[src/rtl/acc_tx_bytes_if.sv]
// Byte-stream bundle between the accumulator snapshot serializer and the TX path.
// master = serializer side, slave = control/transmit side.
interface acc_tx_bytes_if #(
  parameter int DB = 16
);
  logic          Inicio;
  logic [DB-1:0] Entrada;
  logic          ListoSalida;
  logic [7:0]    Salida;
  logic          ValidSalida;
  logic          Ocupado;
  logic          Fin;

  modport master (
    input  Inicio, Entrada, ListoSalida,
    output Salida, ValidSalida, Ocupado, Fin
  );

  modport slave (
    output Inicio, Entrada, ListoSalida,
    input  Salida, ValidSalida, Ocupado, Fin
  );
endinterface

[src/rtl/acc_tx_bytes.sv]
// Snapshots a DB-bit accumulator on Inicio and streams it LSB byte first over valid/ready.
// Optional trailing XOR checksum byte when ACC_TX_CHECKSUM_EN is defined.
module acc_tx_bytes #(
  parameter int DB = 16
) (
  input  logic           clk,
  input  logic           reset,
  acc_tx_bytes_if.master bus
);
  localparam int NBYTES = (DB + 7) / 8;
  localparam int W      = 8 * NBYTES;
`ifdef ACC_TX_CHECKSUM_EN
  localparam int NTOT   = NBYTES + 1;
`else
  localparam int NTOT   = NBYTES;
`endif
  localparam int CW     = (NTOT > 1) ? $clog2(NTOT) : 1;
  localparam logic [CW-1:0] LAST_IDX = CW'(NTOT - 1);

  typedef enum logic [1:0] {
    S_IDLE,
    S_SEND,
    S_FIN
  } state_t;

  state_t         r_state, w_state_next;
  logic [W-1:0]   r_shift, w_shift_next;
  logic [CW-1:0]  r_cnt, w_cnt_next;
  logic [7:0]     r_salida, w_salida_next;
  logic           r_valid, w_valid_next;
  logic           r_ocupado, w_ocupado_next;
  logic           r_fin, w_fin_next;

  logic [W-1:0]   w_ent_ext;
  logic [W-1:0]   w_shift_dn;
  logic           w_hs;

  assign w_ent_ext  = W'(bus.Entrada);
  assign w_shift_dn = r_shift >> 8;
  assign w_hs       = r_valid && bus.ListoSalida;

`ifdef ACC_TX_CHECKSUM_EN
  localparam logic [CW-1:0] DATA_LAST = CW'(NBYTES - 1);
  logic [7:0] r_csum, w_csum_next;

  always_ff @(posedge clk or posedge reset) begin
    if (reset) begin
      r_csum <= 8'h00;
    end else begin
      r_csum <= w_csum_next;
    end
  end
`endif

  always_ff @(posedge clk or posedge reset) begin
    if (reset) begin
      r_state   <= S_IDLE;
      r_shift   <= '0;
      r_cnt     <= '0;
      r_salida  <= 8'h00;
      r_valid   <= 1'b0;
      r_ocupado <= 1'b0;
      r_fin     <= 1'b0;
    end else begin
      r_state   <= w_state_next;
      r_shift   <= w_shift_next;
      r_cnt     <= w_cnt_next;
      r_salida  <= w_salida_next;
      r_valid   <= w_valid_next;
      r_ocupado <= w_ocupado_next;
      r_fin     <= w_fin_next;
    end
  end

  always_comb begin
    w_state_next   = r_state;
    w_shift_next   = r_shift;
    w_cnt_next     = r_cnt;
    w_salida_next  = r_salida;
    w_valid_next   = r_valid;
    w_ocupado_next = r_ocupado;
    w_fin_next     = 1'b0;
`ifdef ACC_TX_CHECKSUM_EN
    w_csum_next    = r_csum;
`endif
    case (r_state)
      S_IDLE: begin
        w_salida_next  = 8'h00;
        w_valid_next   = 1'b0;
        w_ocupado_next = 1'b0;
        if (bus.Inicio) begin
          w_shift_next   = w_ent_ext;
          w_cnt_next     = '0;
          w_salida_next  = w_ent_ext[7:0];
          w_valid_next   = 1'b1;
          w_ocupado_next = 1'b1;
          w_state_next   = S_SEND;
`ifdef ACC_TX_CHECKSUM_EN
          w_csum_next    = 8'h00;
`endif
        end
      end
      S_SEND: begin
        // Without a handshake every output simply holds its registered value.
        if (w_hs) begin
          if (r_cnt == LAST_IDX) begin
            w_valid_next  = 1'b0;
            w_salida_next = 8'h00;
            w_fin_next    = 1'b1;
            w_state_next  = S_FIN;
          end else begin
            w_shift_next  = w_shift_dn;
            w_cnt_next    = r_cnt + 1'b1;
            w_salida_next = w_shift_dn[7:0];
`ifdef ACC_TX_CHECKSUM_EN
            w_csum_next   = r_csum ^ r_salida;
            if (r_cnt == DATA_LAST) begin
              w_salida_next = r_csum ^ r_salida;
            end
`endif
          end
        end
      end
      S_FIN: begin
        w_ocupado_next = 1'b0;
        w_state_next   = S_IDLE;
      end
      default: begin
        w_state_next   = S_IDLE;
        w_valid_next   = 1'b0;
        w_ocupado_next = 1'b0;
        w_salida_next  = 8'h00;
      end
    endcase
  end

  assign bus.Salida      = r_salida;
  assign bus.ValidSalida = r_valid;
  assign bus.Ocupado     = r_ocupado;
  assign bus.Fin         = r_fin;
endmodule
[src/flat_wrapper.sv]
// flat-port wrapper written by rule: the top's interface ports become plain ports
module acc_tx_bytes_flat 
#(
  parameter int DB = 16
)
  (clk, reset, bus_Inicio, bus_Entrada, bus_ListoSalida, bus_Salida, bus_ValidSalida, bus_Ocupado, bus_Fin);
  acc_tx_bytes_if #(.DB(DB)) bus_i ();
  input  logic clk;
  input  logic reset;
  input wire logic [$bits(bus_i.Inicio)-1:0] bus_Inicio;
  input wire logic [$bits(bus_i.Entrada)-1:0] bus_Entrada;
  input wire logic [$bits(bus_i.ListoSalida)-1:0] bus_ListoSalida;
  output wire logic [$bits(bus_i.Salida)-1:0] bus_Salida;
  output wire logic [$bits(bus_i.ValidSalida)-1:0] bus_ValidSalida;
  output wire logic [$bits(bus_i.Ocupado)-1:0] bus_Ocupado;
  output wire logic [$bits(bus_i.Fin)-1:0] bus_Fin;
  assign bus_i.Inicio = bus_Inicio;
  assign bus_i.Entrada = bus_Entrada;
  assign bus_i.ListoSalida = bus_ListoSalida;
  assign bus_Salida = bus_i.Salida;
  assign bus_ValidSalida = bus_i.ValidSalida;
  assign bus_Ocupado = bus_i.Ocupado;
  assign bus_Fin = bus_i.Fin;
  acc_tx_bytes #(.DB(DB)) u_core (.clk(clk), .reset(reset), .bus(bus_i));
endmodule
[config.mk]
export PLATFORM = ihp-sg13g2
export DESIGN_NAME = acc_tx_bytes_flat
export DESIGN_NICKNAME = d
export VERILOG_FILES = /design/src/rtl/acc_tx_bytes_if.sv /design/src/rtl/acc_tx_bytes.sv /design/src/flat_wrapper.sv
export SDC_FILE = /design/constraint.sdc
export NUM_CORES = 1
export LEC_CHECK = 0
export ABC_AREA = 1
export BUFFER_PORTS_ARGS = -buffer_cell sg13g2_buf_2
export CAP_MARGIN = 20
export CELL_PAD_IN_SITES_DETAIL_PLACEMENT = 2
export CELL_PAD_IN_SITES_GLOBAL_PLACEMENT = 2
export CORE_MARGIN = 20
export CORE_UTILIZATION = 35
export CTS_CLUSTER_SIZE = 7
export DETAILED_ROUTE_END_ITERATION = 10
export GPL_TIMING_DRIVEN = 0
export PLACE_DENSITY_LB_ADDON = 0.1
export SETUP_SLACK_MARGIN = 0.3
export SYNTH_ARGS = -nofsm -noshare
export SYNTH_HDL_FRONTEND = slang
export SYNTH_SLANG_ARGS = --single-unit
[constraint.sdc]
create_clock -name clk -period 1.45 [get_ports clk]
set_input_delay 0.145 -clock clk [delete_from_list [all_inputs] [get_ports clk]]
set_output_delay 0.145 -clock clk [all_outputs]
set_load 0.05 [all_outputs]
Yosys cells after proc, flatten, opt, wreduce, memory -nomap -nowiden
Cells that the tools add are included.

Magnitude comparators: 0. Divide/modulo/power cells: 0. Shifts and indexed selects: 0. Eq/ne operators: 6. Muxes and demuxes: 24. Add/subtract/negate cells: 1. Bitwise operators: 1. Multiply operators: 0. Reduce and logical (&&, ||, !) cells: 8.

Operators with widths (number): 2-to-1 mux 16 bit (3); one-hot mux 16 bit (2 select lines) (1); 2-to-1 mux 8 bit (3); one-hot mux 8 bit (3 select lines) (1); 2-to-1 mux 1 bit (9); AND reduction 3 bit (3); 2-to-1 mux 2 bit (3); != test 2 x 1 -> 1 bit (second input constant) (2); != test 2 bit (second input constant) (2); one-hot mux 1 bit (2 select lines) (2); one-hot mux 2 bit (2 select lines) (1); AND reduction 4 bit (1); one-hot mux 1 bit (3 select lines) (1); == test 2 x 1 -> 1 bit (second input constant) (1); == test 2 bit (second input constant) (1); zero test 2 bit (1); AND reduction 2 bit (1); nonzero test 2 bit (1); adder 1 bit (second input constant) (1); logical AND 1 bit (1); inverter 1 bit (1).

Logic and storage cells: 47. ROM bits: 0. Latch bits: 0. Memories: 0. Input port bits: 20. RAM bits: 0. Flip-flop bits (word level): 30.

Depth between registers and ports, before layout
Word-level depth: 4. Mapped depth: 7. Depth with buffers taken out: 7.

Worst setup path before layout
OpenSTA, ideal clock, no wires.

Path type: register -> register. From: reg u_core.r_valid (netlist: u_core.bus.ValidSalida). To: reg u_core.r_valid (netlist: u_core.bus.ValidSalida). Data required time: 1.329 ns. Path slack: 0.531 ns. Period minus slack after synthesis: 0.919 ns. Arrival time: 0.798 ns. Buffers on the path: 0. Cell stages (with the launch flop): 6. Cell sequence: dfrbpq_1 > nand2_2 > a21oi_2 > nand2_1 > nand2_1 > nand2_1.

Longest elaborated chain between the ends: 3.

Ends and longest elaborated chain: from (decl) (RTL line acc_tx_bytes.sv:30) `logic r_valid, w_valid_next;`; from (signal assigned) (RTL line acc_tx_bytes.sv:69) `r_valid <= w_valid_next;`; logical AND 1 bit (RTL line acc_tx_bytes.sv:40) `assign w_hs = r_valid && bus.ListoSalida;`; != test 2 x 1 -> 1 bit (no line); AND reduction 3 bit (no line).

No other way between the ends. A chain may end at the register's enable or synchronous reset.

Final worst setup path
From: reg u_core.r_state[1]. To: reg u_core.r_shift[13].

Longest elaborated chain between the ends: 3. Elaborated cells between the ends (all ways): 8. Those cells by class: eq/ne (4); mux (1); reduce/logical (3).

Ends and longest elaborated chain: from (decl) (RTL line acc_tx_bytes.sv:26) `state_t r_state, w_state_next;`; from (signal assigned) (RTL line acc_tx_bytes.sv:65) `r_state <= w_state_next;`; == test 2 x 1 -> 1 bit / zero test 2 bit (equally long branches) (RTL line acc_tx_bytes.sv:86) `case (r_state)`; != test 2 bit (no line), or another cell as far along; AND reduction 4 bit (no line); to (signal assigned) (RTL line acc_tx_bytes.sv:66) `r_shift <= w_shift_next;`; to (decl) (RTL line acc_tx_bytes.sv:27) `logic [W-1:0] r_shift, w_shift_next;`.

Parallel ways exist; a longest one is shown, timed or not.

==> summary.txt <==
Pwr
  – Leakage: 169.8 nW
  – Sw Ratio: 0.3269
  – Peak VDD IR: 12510 uV
  – Clock power frac: 0.117
  – Combinational share of power: 0.336
  – Pwr/cell area: 985.1 mW/mm^2
  – P_sw: 738.0 uW
  – Design Power: 2.258 mW
  – Pint: 1.519 mW
  – Sequential share of power: 0.546

GRT
  – GRT Overall Usage: 0.04821
  – Remaining Overflow, GRT: 0
  – Number of global-route vias before repair: 988
  – First-pass GRT wire length: 6444 microns
  – Largest net degree at the start of global routing: 9
  – Initial antenna violation count: 0

Status
  – Status: completed

Routing
  – Final wirelength: 4151 microns
  – Initial DRC count: 46
  – DR WL/cell: 24.71 microns
  – DR pass1 iterations: 3
  – ANT nets after route: 0
  – Post-route DRC violation count: 0
  – Vias per std cell: 5.155
  – Vias: 866

Logic synthesis
  – Netlist Area Pre-Place: 0.001871 sq mm
  – Cell taking the most area after synthesis: dfrbpq_1
  – Distinct cell type count after synthesis: 13
  – Yosys warnings: 1
  – Share of the synthesized area in the top cell type: 0.5761
  – Syn avg cell area: 15.21 sq um
  – Cells after Synth: 123
  – Top cells by area, synth: dfrbpq_1 58%, nand2_1 31%, inv_1 1.7%, nor3_2 1.7%, buf_8 1.3%
  – Synth Register Bits: 22
  – Syn Nets: 143
  – Register area share after synthesis: 0.5761

Clock network
  – Clock Path Buffers: 2
  – CTS tree: done
  – Clock Sinks: 22
  – Worst skew pair latency: 190 ps
  – TritonCTS Buffers: 5
  – Root Driver: buf_4
  – Postcts setup bufs: 0
  – CTS H-tree lvls: 2
  – Clk slew on worst S/H paths: 50 ps

Cells and area
  – Area Growth Syn to Fin: 22.50%
  – Share of layout cells above drive strength 1: 0.2679
  – Diodes inserted: 0
  – Filler Cells Inserted: 346
  – Multi-input gate area in the final layout: 714.9 sq um
  – Register area: 0.001078 sq mm
  – Nets: 188

Worst setup path
  – Crit-path max FO: 8
  – Critical path required time: 1520 ps
  – CP most frequent cell: nand2_1
  – Crit Path Class: flop to flop
  – Setup crit end kind: flop
  – CP Launch Type: flop
  – Critical path's slowest cell: dfrbpq_1
  – Largest delay share family, worst path: buffers and inverters
  – WP data arrival: 1100 ps
  – CP cell instances: nor3_2, buf_4, buf_8, buf_1, nand2_1, nand2_1
  – WP buf/inv: 3
  – Crit-path max cell delay: 230 ps

Min path
  – Hold Path Class: input pin to flop

Timing
  – Final hold viol count: 0
  – Worst slew margin: 0.9010
  – FMAX: 977.0 MHz
  – Fin Setup TNS: 0 ps
  – Fin crit share: 0.7059
  – Least-Margin Pin Slew: 248.1 ps
  – Worst Clk Skew: 6.614 ps
  – # setup viols final: 0
  – Min Tclk post-route: 1024 ps
  – Max Slew Vio Count: 0
  – Max-fanout violation count: 0
  – RSZ-0062 raised after global routing: no

Floorplanning
  – # rows: 18
  – IO Count: 31
  – Die X: 113.1 microns
  – Tapcells: 0
  – Initial cell density of the core: 0.3793
  – Die Ht: 113.1 microns
  – Core ar.: 0.004932 sq mm
  – Die area: 0.01279 sq mm

Placement
  – IO Port Bufs: 30
  – Detailed placer's ending HPWL: 3346 microns
  – Final RePlAce weighted congestion: 0.4893

Job
  – Max_cap viols: 0
-- power groups by stage --
stage	Combinational (mW)	Sequential (mW)	Clock (mW)
6_report	0.759	1.23	0.265
5_1_grt	0.852	1.25	0.291
4_1_cts	0.766	1.24	0.271
3_5_place_dp	0.760	1.25	0
3_3_place_gp	0.697	1.24	0
2_1_floorplan	0.363	1.38	0
-- final cells by class --
cell class              count  area share
flip-flops and latches     22      0.4703
inverters                   8     0.02375
repair buffers             38      0.1473
clock inverters             2    0.004751
plain buffers               1     0.01029
multi-input cells          92      0.3120
clock buffers               5     0.03167
-- worst register-to-register path, stage delays in order (launching register included) --
cell and delay (ps):
dfrbpq_1 230, nor3_2 150, buf_4 160, buf_8 80, buf_1 150, nand2_1 90
nand2_1 40
-- metal layers --
layer / global-route usage / routed length [microns]
Metal2: 0.1277 / 2310
Metal5: 0 / 0
Metal4: 0 / 14
Metal3: 0.07241 / 1826
-- path summary, 6_finish.rpt --
| kind | startpoint | endpoint | slack (ps) | depth (start not counted) |
|---|---|---|---|---|
| min in group asynchronous | reset | u_core.bus.Salida[5] | 320 | 3 |
| max in group asynchronous | reset | u_core.r_shift[10] | 810 | 4 |
| min | bus_Entrada[12] | u_core.r_shift[12] | 120 | 3 |
| max | u_core.r_state[1] | u_core.r_shift[13] | 430 | 6 |
| max reg2reg | u_core.r_state[1] | u_core.r_shift[13] | 430 | 6 |
| min reg2reg | u_core.r_shift[13] | u_core.r_shift[13] | 290 | 2 |
-- cells by family (layout without fill, tap and decap cells) --
group,Yosys count,count (layout),share of synthesized area
AOI/OAI and AO/OA,4,4,0.02425
buffers and inverters,9,54,0.04171
and+or+nand+nor,88,88,0.3579
DFF,22,22,0.5761
-- registers in the layout (all words and copies together), names as in the netlist --
name	flops
u_core.bus.Salida	8
u_core.r_shift	8
u_core.r_state	2
u_core.bus.Fin	1
u_core.bus.Ocupado	1
u_core.bus.ValidSalida	1
u_core.r_cnt	1
-- repair_timing --
action                                  in CTS  in global routing
gates resized for setup                      0                  2
endpoints found under the setup margin       0                  8
hold buffers                                 0                  0
-- cells in the final DEF, fill, tap and decap left out, types with 2 or more instances in the layout --
cell type and n:
buf_4 6, nand2_2 2, nor3_2 2, buf_1 7, o21ai_1 2, buf_2 30, inv_1 8, inv_4 2
nor2_1 3, dfrbpq_1 22, nand2_1 79
-- synth_stat cells --
master / instances
nand2_2: 2
nor2_2: 1
nand3_1: 1
inv_1: 6
nand2_1: 79
dfrbpq_1: 22
o21ai_1: 2
nor2_1: 3
buf_8: 1
inv_4: 2
a21oi_2: 1
nor3_2: 2
a21o_1: 1
-- through the flow --
| stage | cell area [sq um] | hold slack [ps] | setup slack (ps) | util | std cells |
|---|---|---|---|---|---|
| CTS | 2284 | 114.4 | 309.9 | 0.4632 | 168 |
| floorplan | 1871 | 247.8 | 531.2 | - | 123 |
| global placement | 2143 | 278.0 | 513.9 | 0.4345 | 153 |
| global route | 2292 | 113.4 | 304.7 | 0.4647 | 168 |
| finish | 2292 | 115.7 | 426.5 | 0.4647 | 168 |
| detailed placement | 2201 | 281.4 | 325.5 | 0.4463 | 161 |
Note: power is estimated with default switching activity, not from simulation.
